--- config.mk ---
export PLATFORM = asap7
export DESIGN_NAME = rgb_channel_ctrl
export DESIGN_NICKNAME = d
export VERILOG_FILES = /design/src/rtl/rgb_mixer_pkg.sv /design/src/rtl/quad_step.sv /design/src/rtl/rgb_channel_ctrl.sv
export SDC_FILE = /design/constraint.sdc
export NUM_CORES = 1
export LEC_CHECK = 0
export BUFFER_PORTS_ARGS = -buffer_cell BUFx2_ASAP7_75t_R
export CAP_MARGIN = 30
export CORE_MARGIN = 1
export CORE_UTILIZATION = 50
export CORNER = WC
export DETAILED_ROUTE_END_ITERATION = 8
export GPL_TIMING_DRIVEN = 1
export PLACE_DENSITY = 0.73
export SKIP_LAST_GASP = 1
export SLEW_MARGIN = 20
export SYNTH_ARGS = -nofsm -noshare
export SYNTH_HDL_FRONTEND = slang
export SYNTH_HIERARCHICAL = 1
export SYNTH_MINIMUM_KEEP_SIZE = 0
export SYNTH_SLANG_ARGS = --single-unit
--- constraint.sdc ---
# times in ps, capacitances in fF
create_clock -name clk -period 1163 [get_ports clk]
set_input_delay 232.6 -clock clk [delete_from_list [all_inputs] [get_ports clk]]
set_output_delay 232.6 -clock clk [all_outputs]
set_load 5 [all_outputs]
--- src/rtl/rgb_mixer_pkg.sv ---
// Shared definitions for the RGB mixer: channel codes, select FSM states and
// the quadrature transition patterns ({sa, prev_a, sb, prev_b}) that count as steps.
package rgb_mixer_pkg;

   localparam logic [1:0] CH_R = 2'd0;
   localparam logic [1:0] CH_G = 2'd1;
   localparam logic [1:0] CH_B = 2'd2;

   typedef enum logic [1:0] {
      SEL_R = 2'd0,
      SEL_G = 2'd1,
      SEL_B = 2'd2
   } sel_state_e;

   localparam logic [3:0] QUAD_UP_A_RISE = 4'b1000;
   localparam logic [3:0] QUAD_UP_A_FALL = 4'b0111;
   localparam logic [3:0] QUAD_DN_B_RISE = 4'b0010;
   localparam logic [3:0] QUAD_DN_B_FALL = 4'b1101;

endpackage

--- src/rtl/quad_step.sv ---
// Quadrature front end: 2-flop synchronizers on A/B, transition decode and
// registered one-cycle up/down step pulses.
module quad_step
   import rgb_mixer_pkg::*;
(
   input  logic clk,
   input  logic reset,
   input  logic enc_a_i,
   input  logic enc_b_i,
   output logic step_up_o,
   output logic step_dn_o
);

   logic [1:0] sync_a_q, sync_b_q;
   logic       prev_a_q, prev_b_q;
   logic       up_q, dn_q;
   logic       sa, sb;
   logic [3:0] pattern;
   logic       up_d, dn_d;

   assign sa = sync_a_q[1];
   assign sb = sync_b_q[1];

   always_comb begin
      pattern = {sa, prev_a_q, sb, prev_b_q};
      up_d    = (pattern == QUAD_UP_A_RISE) || (pattern == QUAD_UP_A_FALL);
      dn_d    = (pattern == QUAD_DN_B_RISE) || (pattern == QUAD_DN_B_FALL);
   end

   always_ff @(posedge clk) begin
      if (reset) begin
         sync_a_q <= '0;
         sync_b_q <= '0;
         prev_a_q <= 1'b0;
         prev_b_q <= 1'b0;
         up_q     <= 1'b0;
         dn_q     <= 1'b0;
      end else begin
         sync_a_q <= {sync_a_q[0], enc_a_i};
         sync_b_q <= {sync_b_q[0], enc_b_i};
         prev_a_q <= sa;
         prev_b_q <= sb;
         up_q     <= up_d;
         dn_q     <= dn_d;
      end
   end

   assign step_up_o = up_q;
   assign step_dn_o = dn_q;

endmodule

--- src/rtl/rgb_channel_ctrl.sv ---
// One encoder + one button driving three saturating colour registers.
// Define RGB_CTRL_ACCEL_EN to enable step acceleration for fast same-direction turns.
module rgb_channel_ctrl
   import rgb_mixer_pkg::*;
#(
   parameter int unsigned WIDTH           = 8,
   parameter int unsigned STEP            = 1,
   parameter int unsigned DEBOUNCE_CYCLES = 16,
   parameter int unsigned ACCEL_WINDOW    = 1024,
   parameter int unsigned ACCEL_STEP      = 8
) (
   input  logic             clk,
   input  logic             reset,
   input  logic             enc_a_i,
   input  logic             enc_b_i,
   input  logic             btn_i,
   output logic [1:0]       sel_o,
   output logic [WIDTH-1:0] red_o,
   output logic [WIDTH-1:0] green_o,
   output logic [WIDTH-1:0] blue_o,
   output logic             step_up_o,
   output logic             step_dn_o
);

   localparam int unsigned    DbW     = $clog2(DEBOUNCE_CYCLES);
   localparam logic [WIDTH:0] StepAmt = (WIDTH + 1)'(STEP);

   quad_step u_quad_step (
      .clk       (clk),
      .reset     (reset),
      .enc_a_i   (enc_a_i),
      .enc_b_i   (enc_b_i),
      .step_up_o (step_up_o),
      .step_dn_o (step_dn_o)
   );

   // Button debounce
   logic [1:0]     sync_btn_q;
   logic           sbtn;
   logic [DbW-1:0] db_cnt_q, db_cnt_d;
   logic           db_lvl_q, db_lvl_d, db_lvl_prev_q;
   logic           press;

   assign sbtn  = sync_btn_q[1];
   assign press = db_lvl_q & ~db_lvl_prev_q;

   always_comb begin
      db_cnt_d = '0;
      db_lvl_d = db_lvl_q;
      if (sbtn != db_lvl_q) begin
         if (db_cnt_q == DbW'(DEBOUNCE_CYCLES - 1)) begin
            db_lvl_d = ~db_lvl_q;
         end else begin
            db_cnt_d = db_cnt_q + DbW'(1);
         end
      end
   end

   // Select FSM
   sel_state_e state_q, state_d;

   always_ff @(posedge clk) begin
      if (reset) state_q <= SEL_R;
      else       state_q <= state_d;
   end

   always_comb begin
      state_d = state_q;
      if (press) begin
         unique case (state_q)
            SEL_R:   state_d = SEL_G;
            SEL_G:   state_d = SEL_B;
            SEL_B:   state_d = SEL_R;
            default: state_d = SEL_R;
         endcase
      end
   end

   always_comb begin
      sel_o = CH_R;
      unique case (state_q)
         SEL_R:   sel_o = CH_R;
         SEL_G:   sel_o = CH_G;
         SEL_B:   sel_o = CH_B;
         default: sel_o = CH_R;
      endcase
   end

   // Step size selection
   logic           step_any;
   logic [WIDTH:0] amt;

   assign step_any = step_up_o | step_dn_o;

`ifdef RGB_CTRL_ACCEL_EN
   localparam int unsigned    AccW     = $clog2(ACCEL_WINDOW + 1);
   localparam logic [WIDTH:0] AccelAmt = (WIDTH + 1)'(ACCEL_STEP);

   logic [AccW-1:0] acc_cnt_q, acc_cnt_d;
   logic            last_dir_q, last_dir_d;
   logic            last_vld_q, last_vld_d;
   logic            accel;

   always_comb begin
      accel      = last_vld_q && (last_dir_q == step_up_o) &&
                   (acc_cnt_q < AccW'(ACCEL_WINDOW));
      amt        = accel ? AccelAmt : StepAmt;
      acc_cnt_d  = acc_cnt_q;
      last_dir_d = last_dir_q;
      last_vld_d = last_vld_q;
      if (step_any) begin
         acc_cnt_d  = '0;
         last_dir_d = step_up_o;
         last_vld_d = 1'b1;
      end else if (acc_cnt_q != AccW'(ACCEL_WINDOW)) begin
         acc_cnt_d = acc_cnt_q + AccW'(1);
      end
      // A channel change means the next step starts slow again
      if (press) last_vld_d = 1'b0;
   end

   always_ff @(posedge clk) begin
      if (reset) begin
         acc_cnt_q  <= '0;
         last_dir_q <= 1'b0;
         last_vld_q <= 1'b0;
      end else begin
         acc_cnt_q  <= acc_cnt_d;
         last_dir_q <= last_dir_d;
         last_vld_q <= last_vld_d;
      end
   end
`else
   logic unused_accel_cfg;
   assign unused_accel_cfg = ^{ACCEL_WINDOW, ACCEL_STEP};
   assign amt = StepAmt;
`endif

   // Saturating colour registers; the step always lands on the channel selected this cycle
   logic [WIDTH-1:0] red_q, red_d, green_q, green_d, blue_q, blue_d;
   logic [WIDTH-1:0] cur, nxt;
   logic [WIDTH:0]   sum, diff;

   always_comb begin
      case (state_q)
         SEL_G:   cur = green_q;
         SEL_B:   cur = blue_q;
         default: cur = red_q;
      endcase
      sum  = {1'b0, cur} + amt;
      diff = {1'b0, cur} - amt;
      nxt  = cur;
      if (step_up_o)      nxt = sum[WIDTH]  ? '1 : sum[WIDTH-1:0];
      else if (step_dn_o) nxt = diff[WIDTH] ? '0 : diff[WIDTH-1:0];
      red_d   = red_q;
      green_d = green_q;
      blue_d  = blue_q;
      if (step_any) begin
         case (state_q)
            SEL_G:   green_d = nxt;
            SEL_B:   blue_d  = nxt;
            default: red_d   = nxt;
         endcase
      end
   end

   always_ff @(posedge clk) begin
      if (reset) begin
         sync_btn_q    <= '0;
         db_cnt_q      <= '0;
         db_lvl_q      <= 1'b0;
         db_lvl_prev_q <= 1'b0;
         red_q         <= '0;
         green_q       <= '0;
         blue_q        <= '0;
      end else begin
         sync_btn_q    <= {sync_btn_q[0], btn_i};
         db_cnt_q      <= db_cnt_d;
         db_lvl_q      <= db_lvl_d;
         db_lvl_prev_q <= db_lvl_q;
         red_q         <= red_d;
         green_q       <= green_d;
         blue_q        <= blue_d;
      end
   end

   assign red_o   = red_q;
   assign green_o = green_q;
   assign blue_o  = blue_q;

endmodule

==> metrics, run 1 <==
outcome=finished, final reports clean; synthesized area=33.53 µm²; share of layout cells above drive strength 1=27.56%; vias per cell=7.105; Post-synth ARST share=0%; Tightest Hold Check Type=reg -> reg; post-cts hold buffer count=0; DP HPWL=493 µm; worst-margin pin slew=158.5 ps; clock slew at reported path FFs=64 ps; RSZ-0062 raised after global routing=false; Ant. Diodes=0; crit end category=primary output; nets@finish=287; drt total wl=636 µm; pre-CTS setup slack=571.7 ps; CP startpoint kind=flop; Initial Utilization=50.77%; WL/cell=~1.9 µm; syn nets=264; Port Buffers=32; grt total ovfl=0; Tcrit/Tclk final=a little over half; R2R setup slack=554 ps; DRT iter0 DRCs=60; largest net degree at the start of global routing=16; Root Driver=BUFx2; Hold Path End=u_quad_step/sync_a_q[1]; post-route ant nets=0; critical path type=reg -> out; syn_area_per_cell=0.1295 µm²; CTS max path bufs=2; Clock Skews=10.09 ps; max_cap viols=0; TNS Setup=0 ps; TritonCTS Sinks=42; Peak VDD IR=500.3 µV; placer congestion estimate=0.6202; synthesis-to-finish area growth=8.957%; Min Hold Slack=71.57 ps; Pre-antenna DRT Iters=4; Synth cell types=39; chip height=10.19 µm; Power Dens Cells=1479 mW/mm²; worst path cell trace=INVx1, AND2x2, BUFx2; number of synthesis warnings=33; later-pin clock latency in the skew report=83 ps; Final Hold Fails=0; row count=30; number of synthesized register bits=42; Max Clock Freq=1564 MHz; commonest non-fill, non-tap cells in the layout=INVx1 (43), DFFHQNx1 (42), BUFx2 (37); DIE WIDTH=approximately 10 µm; Arr. time, crit path=a little over 400 ps; hold path depth=1; H-Tree Depth=2; leakage=~480 nW; global-route wire length before repair=1.020 mm; Num CTS Buffers=5; Max transition margin=50.46%; CTS tree=done; Final Critical Period=639.4 ps; io pins=33; # DRC=0; postcts setup bufs=0; Slew Limit Fails=0; DR vias=2,437; GRT Total Usage=7.830%; RR Startpoint=state_q[1]; commonest non-fill, non-tap cell in the layout=INVx1; Worst Path Required=930 ps; Crit path largest cell delay=138 ps; die area=~100 µm²; worst-path maximum fanout=11; quantity of gates resized following cts=0; setup ws final=523.6 ps; Post-Syn Instances=approximately 260; CP max-delay cell=DFFHQNx1; worst r2r path cells=7; vias in the first global route=2,257; Final Setup Violations=0; core region area=66.05 µm²; worst r2r dst=green_o[3]; Synth Flop Type=DFFHQNx1; register area share after synthesis=a little over a third; hold_sp=u_quad_step/sync_a_q[0]
-- cell usage after synthesis (4+ instances only) --
master,n,area (µm²)
INVx1,43,1.881
DFFHQNx1,42,12.25
OAI22x1,18,2.624
NAND2x1,15,1.312
AND2x2,14,1.225
AND3x1,12,1.050
OR3x1,11,0.9623
AO21x1,9,0.7873
NOR2x1,9,0.7873
AO32x1,8,0.9331
BUFx2,8,0.5832
OR4x1,8,0.8165
AOI221x1,5,1.021
BUFx3,5,0.4374
AND4x1,4,0.4082
NAND3x1,4,0.6415
OR2x2,4,0.3499
-- registers in the layout, summed over array words and instances, names as in the netlist, 2 cells and up --
name                  cells
red_o                     8
u_quad_step/sync_a_q      2
u_quad_step/sync_b_q      2
green_o                   8
sync_btn_q                2
state_q                   2
blue_o                    8
db_cnt_q                  4
-- cell families after synthesis --
family	count (synthesis)	synth area share (%)
buffers and inverters	61	11.00
XOR/XNOR	5	2.435
AO/OA/AOI/OAI	62	24.61
AND/OR/NAND/NOR	89	25.43
flip-flops	42	36.52
-- power breakdown --
part | internal (W) | leakage [nW] | total [W] | switching (W)
Sequential | 0.0000338 | 107 | 0.0000341 | 0.000000261
Combinational | 0.00000127 | 362 | 0.00000396 | 0.00000233
Clock | 0.00000457 | 8.60 | 0.0000159 | 0.0000113
Total | 0.0000396 | 478 | 0.0000540 | 0.0000139
-- routing by layer --
metal  track usage (%)  vias up  wire (µm)
M2               17.35     1268        223
M6                   0        0          0
M3               15.70      178        305
M4               2.540       33         81
M1                   -      958          -
M5               2.519        0         26
M7                   0        -          0
-- stage by stage --
stage | cell area (µm²) | utilization, % | power (W) | instances
final | 36.54 | 55.32 | 0.00005402 | 343
after global routing | 36.54 | 55.32 | 0.00005562 | 343
after CTS | 36.54 | 55.32 | 0.00005445 | 343
after detailed placement | 35.93 | 54.39 | 0.00003952 | 335
after global placement | 35.93 | 54.39 | 0.00003950 | 335
after floorplan | 33.53 | - | 0.00003910 | 259
-- critical path, delay by kind of cell (launching register included) --
kind,cells,cell delay (ps)
flops,1,138
buf+inv,2,114
simple gates,1,70
-- final cells by class --
cell class | instances | area, µm²
Inverter | 45 | 1.997
Fill cell | 371 | 29.51
Sequential cell | 42 | 12.25
Multi-Input combinational cell | 156 | 17.60
Clock inverter | 3 | 0.2479
Timing Repair Buffer | 32 | 2.333
Tap cell | 60 | 1.750
Clock buffer | 5 | 0.3645
-- worst max-delay path by stage --
stage	start	endpoint	slack, ps	depth (start not counted)
after global placement	state_q[1]	red_o[3]	574	7
after CTS	state_q[1]	sel_o[1]	522	3
final	state_q[1]	sel_o[1]	524	3
after detailed placement	state_q[1]	red_o[3]	572	7
after floorplan	state_q[1]	green_o[6]	618	9
after global routing	state_q[1]	sel_o[1]	504	3
Power figures use the tool's default switching activity.
==> run 2, diff against run 1 <==
--- a/config.mk
+++ b/config.mk
@@ -12,7 +12,7 @@
 export CORNER = WC
 export DETAILED_ROUTE_END_ITERATION = 8
 export GPL_TIMING_DRIVEN = 1
-export PLACE_DENSITY = 0.73
+export PLACE_DENSITY = 0.76
 export SKIP_LAST_GASP = 1
 export SLEW_MARGIN = 20
 export SYNTH_ARGS = -nofsm -noshare
==> constraint.sdc (replaced) <==
# times in ps, capacitances in fF
create_clock -name clk -period 550 [get_ports clk]
set_input_delay 110 -clock clk [delete_from_list [all_inputs] [get_ports clk]]
set_output_delay 110 -clock clk [all_outputs]
set_load 5 [all_outputs]
==> metrics, run 2 (same netlist as run 1, synthesis figures left out) <==
Slew Limit Fails=0 (unchanged); chip height=10.19 µm (unchanged); clock slew at reported path FFs=62 ps (-2 ps); Final Critical Period=537.0 ps; commonest non-fill, non-tap cells in the layout=BUFx2 (65), INVx1 (43), DFFHQNx1 (42); nets@finish=316 (+10%); CTS max path bufs=2 (unchanged); Peak VDD IR=1342 µV (+170%); vias per cell=6.914 (-2.7%); commonest non-fill, non-tap cell in the layout=BUFx2; largest net degree at the start of global routing=16 (unchanged); Worst Path Required=609 ps (-322 ps); DR vias=2,572 (+5.5%); post-route ant nets=0 (unchanged); placer congestion estimate=0.5974 (-3.7%); Tightest Hold Check Type=in -> reg; WL/cell=1.774 µm (-4.3%); later-pin clock latency in the skew report=83 ps (about the same); grt total ovfl=0 (unchanged); die area=103.8 µm² (unchanged); GRT Total Usage=7.921% (+0.092 points); Tcrit/Tclk final=97.64%; Num CTS Buffers=5 (unchanged); CTS tree=done; combinational share of power=6.2% (-1.1 points); critical path type=reg -> reg; Final Hold Fails=0 (unchanged); row count=30 (unchanged); Flop pwr share=54.2% (-9.0 points); Power Dens Cells=3373 mW/mm² (+130%); worst-path maximum fanout=5 (-6); DP HPWL=504.7 µm (+2.4%); worst-margin pin slew=145.0 ps (-13.49 ps); Placed Cells=349 (+4.2%); Ant. Diodes=0 (unchanged); Final Setup Violations=0 (unchanged); CP startpoint kind=flop; Port Buffers=32 (unchanged); DIE WIDTH=10.19 µm (unchanged); Post-Layout Cell Count=372 (+8.5%); max_cap viols=0 (unchanged); drt total wl=660 µm (+3.8%); Clock Skews=9.765 ps (-0.3244 ps); outcome=finished, final reports clean; crit end category=flop; M3 wire length=332 µm (+8.9%); Initial Utilization=50.77% (unchanged); TritonCTS Sinks=42 (unchanged); Arr. time, crit path=596 ps (+189 ps); global-route wire length before repair=1.039 mm (+1.9%); total chip power=0.0001330 W (+150%); Max Clock Freq=roughly 1900 MHz; # DRC=0 (unchanged); Root Driver=BUFx2; H-Tree Depth=2 (unchanged); M4 WL=60 µm (-26%); sw power=0.00002956 W (+110%); Pre-antenna DRT Iters=4 (unchanged); final core occ=59.69% (+4.4 points); io pins=33 (unchanged); clock share of power=39.6% (+10 points); Max transition margin=54.67% (+4.2 points); leakage=548.7 nW (+15%); M2 Routed Length=238 µm (+6.7%); Net Sw Frac=22.23% (-3.6 points); TNS Setup=0 ps (unchanged); design area=39.42 µm² (+7.9%); share of layout cells above drive strength 1=34.94% (+7.4 points); P_int=0.0001029 W (+160%); core region area=66.05 µm² (unchanged); Post-DP Area=36.95 µm² (+2.8%); synthesis-to-finish area growth=17.57%; vias in the first global route=2,305 (+2.1%); DRT iter0 DRCs=94 (+57%)
run 2: changes by cell type in the layout (fill, tap and decap cells not counted), sizes merged:
| cell | previous run | this run |
|---|---|---|
| BUF | 37 | 68 |
| INV | 48 | 46 |
run 2: cell type report:
class,instances,area [µm²]
clock buffers,7,1.006
clock inverters,1,0.1021
fillers,365,26.62
inverters,45,1.997
multi-input cells,156,17.86
flip-flops and latches,42,12.25
well taps,60,1.750
repair buffers,61,4.461
run 2: routing by layer:
metal / GRT usage [%] / vias up / share of wire (%)
M7: 0 / - / 0
M6: 0 / 0 / 0
M5: 2.771 / 0 / 4.2
M4: 1.935 / 31 / 9.1
M3: 16.13 / 172 / 50
M2: 17.64 / 1353 / 36
M1: - / 1016 / -
run 2: timing repair:
| action | 4_1_cts | 5_1_grt |
|---|---|---|
| pin swaps | 0 | 6 |
| resized for setup | 0 | 5 |
| hold buffers | 0 | 0 |
| setup buffers | 1 | 14 |
| setup endpoints to repair | 1 | 15 |
run 2: path summary, 6_finish.rpt:
check | start | end | slack, ps | cells past startpoint
max | state_q[0] | green_o[3] | 13 | 7
min | btn_i | sync_btn_q[0] | 45 | 2
max reg2reg | state_q[0] | green_o[3] | 13 | 7
min reg2reg | sync_btn_q[0] | sync_btn_q[1] | 72 | 1
run 2: power by group through the flow:
stage	Clock (W)	Sequential, W	Combinational (W)
after global routing	0.0000550	0.0000721	0.00000865
final	0.0000526	0.0000720	0.00000831
after global placement	0	0.0000751	0.00000800
after detailed placement	0	0.0000751	0.00000805
after floorplan	0	0.0000750	0.00000714
after CTS	0.0000529	0.0000720	0.00000807
run 2: critical path, stage by stage, from the launching register on:
cell and delay [ps]:
DFFHQNx1 118, XNOR2x1 60, AND2x2 47, AO221x2 66, OR5x1 85, OR2x2 41, AO32x1 66, OAI22x1 30
run 2: per-stage QoR:
step	setup slack, ps	hold slack [ps]
3_3_place_gp	19.17	72.19
2_1_floorplan	4.943	71.43
4_1_cts	1.180	42.75
6_report	12.95	45.43
3_5_place_dp	13.58	72.85
5_1_grt	-2.418	37.00
==> run 3, diff against run 2 <==
--- a/config.mk
+++ b/config.mk
@@ -5,6 +5,7 @@
 export SDC_FILE = /design/constraint.sdc
 export NUM_CORES = 1
 export LEC_CHECK = 0
+export ABC_AREA = 1
 export BUFFER_PORTS_ARGS = -buffer_cell BUFx2_ASAP7_75t_R
 export CAP_MARGIN = 30
 export CORE_MARGIN = 1
@@ -12,7 +13,8 @@
 export CORNER = WC
 export DETAILED_ROUTE_END_ITERATION = 8
 export GPL_TIMING_DRIVEN = 1
-export PLACE_DENSITY = 0.76
+export PLACE_DENSITY = 0.75
+export RECOVER_POWER = 100
 export SKIP_LAST_GASP = 1
 export SLEW_MARGIN = 20
 export SYNTH_ARGS = -nofsm -noshare
==> metrics, run 3 <==
outcome=finished, final reports clean; commonest non-fill, non-tap cells in the layout=BUFx2 (47), INVx1 (44), DFFHQNx1 (42); Root Driver=BUFx2; DP HPWL=563.4 µm (+12%); Num CTS Buffers=5 (unchanged); row count=32 (+6.7%); later-pin clock latency in the skew report=82 ps (about the same); share of layout cells above drive strength 1=26.67% (-8.3 points); Max transition margin=56.53% (+1.9 points); CTS tree=done; number of synthesized register bits=42 (unchanged); nets@finish=364 (+15%); post-cts hold buffer count=0 (unchanged); WL/cell=1.644 µm (-7.3%); vias per cell=6.137 (-11%); Post-synth ARST share=0% (unchanged); Pre-antenna DRT Iters=4 (unchanged); Tightest Hold Check Type=in -> reg; Ant. Diodes=0 (unchanged); placer congestion estimate=0.5816 (-2.6%); TritonCTS Sinks=42 (unchanged); Arr. time, crit path=586 ps (-10 ps); Placed Cells=412 (+18%); crit end category=flop; most frequent cells after synthesis=INVx1 (44), DFFHQNx1 (42), NAND2x1 (40); vias in the first global route=2,538 (+10%); H-Tree Depth=2 (unchanged); critical path type=reg -> reg; DIE WIDTH=10.83 µm (+6.3%); io pins=33 (unchanged); area leader, netlist=DFFHQNx1; Power Dens Cells=3266 mW/mm² (-3.2%); hold_sp=enc_a_i; post-route ant nets=0 (unchanged); commonest non-fill, non-tap cell in the layout=BUFx2; CTS max path bufs=2 (unchanged); RR Startpoint=state_q[0]; register area share after synthesis=31.43% (-5.1 points); Initial Utilization=51.25% (+0.47 points); count leader, synth=INVx1; Synth cell types=26 (-33%); # DRC=0 (unchanged); leakage=573.8 nW (+4.6%); Post-Syn Instances=321 (+24%); DR vias=2,602 (+1.2%); worst-path maximum fanout=6 (+1); number of synthesis warnings=33 (unchanged); largest net degree at the start of global routing=21 (+5); syn nets=326 (+23%); DRT iter0 DRCs=69 (-27%); CP startpoint=state_q[0]; Clock Skews=9.964 ps (+0.1993 ps); grt total ovfl=0 (unchanged); chip height=10.83 µm (+6.3%); CP startpoint kind=flop; Worst Path Required=607 ps (-2 ps); post-synth top area share=31.43% (-5.1 points); Fillers=431 (+18%); global-route wire length before repair=1.142 mm (+9.9%); Port Buffers=32 (unchanged); TNS Setup=0 ps (unchanged); Synth area leaders=DFFHQNx1 (31%), AOI21x1 (9.9%), NAND2x1 (9.0%); Slew Limit Fails=0 (unchanged); Synth Flop Type=DFFHQNx1; syn_area_per_cell=0.1214 µm² (-6.2%); Final Critical Period=529.3 ps (-7.727 ps); RSZ-0062 raised after global routing=false; synthesis-to-finish area growth=12.72%; Post-Layout Cell Count=424 (+14%); Peak VDD IR=1206 µV (-10%); Max Clock Freq=1889 MHz (+1.5%); GRT Total Usage=7.763% (-0.16 points); Final Setup Violations=0 (unchanged); die area=117.2 µm² (+13%); synthesized area=38.97 µm² (+16%); Tcrit/Tclk final=96.24% (-1.4 points); worst-margin pin slew=139.1 ps (-5.927 ps); clock slew at reported path FFs=63 ps (about the same); Final Hold Fails=0 (unchanged); max_cap viols=0 (unchanged); drt total wl=697 µm (+5.6%); core region area=76.05 µm² (+15%)
[run 3: cell count changes in the layout (fill, tap and decap cells not counted), moves of 18 or more]
cell	before	now
AO21x1	9	28
AOI21x1	2	33
BUFx2	65	47
NAND2x1	15	38
NOR2x1	9	39
OAI22x1	18	0
[run 3: what timing repair did]
| item | in CTS | in global routing |
|---|---|---|
| setup buffers | 0 | 4 |
| resized for setup | 0 | 5 |
| setup endpoints to repair | 0 | 21 |
[run 3: worst max-delay path, stage by stage (launching register included)]
cell and delay [ps]:
DFFHQNx1 122, BUFx6f 48, NAND2x2 16, INVx1 43
NAND2x1 20, AND3x1 32, BUFx2 44, NAND3x1 39
OAI21x1 42, OAI21x1 35, OAI21x1 35, AOI21x1 23
[run 3: per-layer routing]
metal  global-route usage [%]  vias up  wire, µm
M7                          0        -         0
M6                          0        0         0
M5                      2.135        0        26
M4                      1.772       33        49
M3                      16.41      109       359
M2                      17.16     1371       263
M1                          -     1089         -
[run 3: cell families after synthesis]
kind of cell	after synthesis	share of synthesized area, %
AO/OA/AOI/OAI	84	22.90
buffers and inverters	65	9.839
flip-flops	42	31.43
AND/OR/NAND/NOR	123	32.96
XOR/XNOR	7	2.881
[run 3: final cells by class]
cell class	instances	area, µm²	share of cell area [%]
sequential	42	12.25	27.88
clock inverter	1	0.07290	0.1659
inverter	51	2.347	5.344
timing repair buffer	45	3.514	7.999
tap	64	1.866	4.248
clock buffer	7	0.8748	1.991
multi-input combinational	214	23.01	52.37
[run 3: power breakdown]
group          internal [W]  leakage (nW)  switching, W
logic            0.00000837           449     0.0000143
registers         0.0000724           108    0.00000106
clock network     0.0000236          16.6     0.0000231
[run 3: per-stage QoR]
step / setup slack, ps / hold WS, ps / area, µm² / util [%] / power (W)
floorplan: 54.96 / 71.21 / 38.97 / - / 0.00009685
global placement: 21.24 / 72.29 / 42.49 / 55.87 / 0.00009951
detailed placement: 16.71 / 72.73 / 42.49 / 55.87 / 0.00009971
CTS: 3.093 / 42.40 / 43.43 / 57.11 / 0.0001435
global route: 0.1517 / 36.88 / 43.93 / 57.76 / 0.0001472
finish: 20.68 / 42.72 / 43.93 / 57.76 / 0.0001435
[run 3: final timing paths]
kind / end / slack [ps] / cells after the start
worst min register to register: u_quad_step/sync_a_q[1] / 72 / 1
worst max-delay path: blue_o[3] / 21 / 11
worst min-delay path: u_quad_step/sync_a_q[0] / 43 / 3
worst max register to register: blue_o[3] / 21 / 11
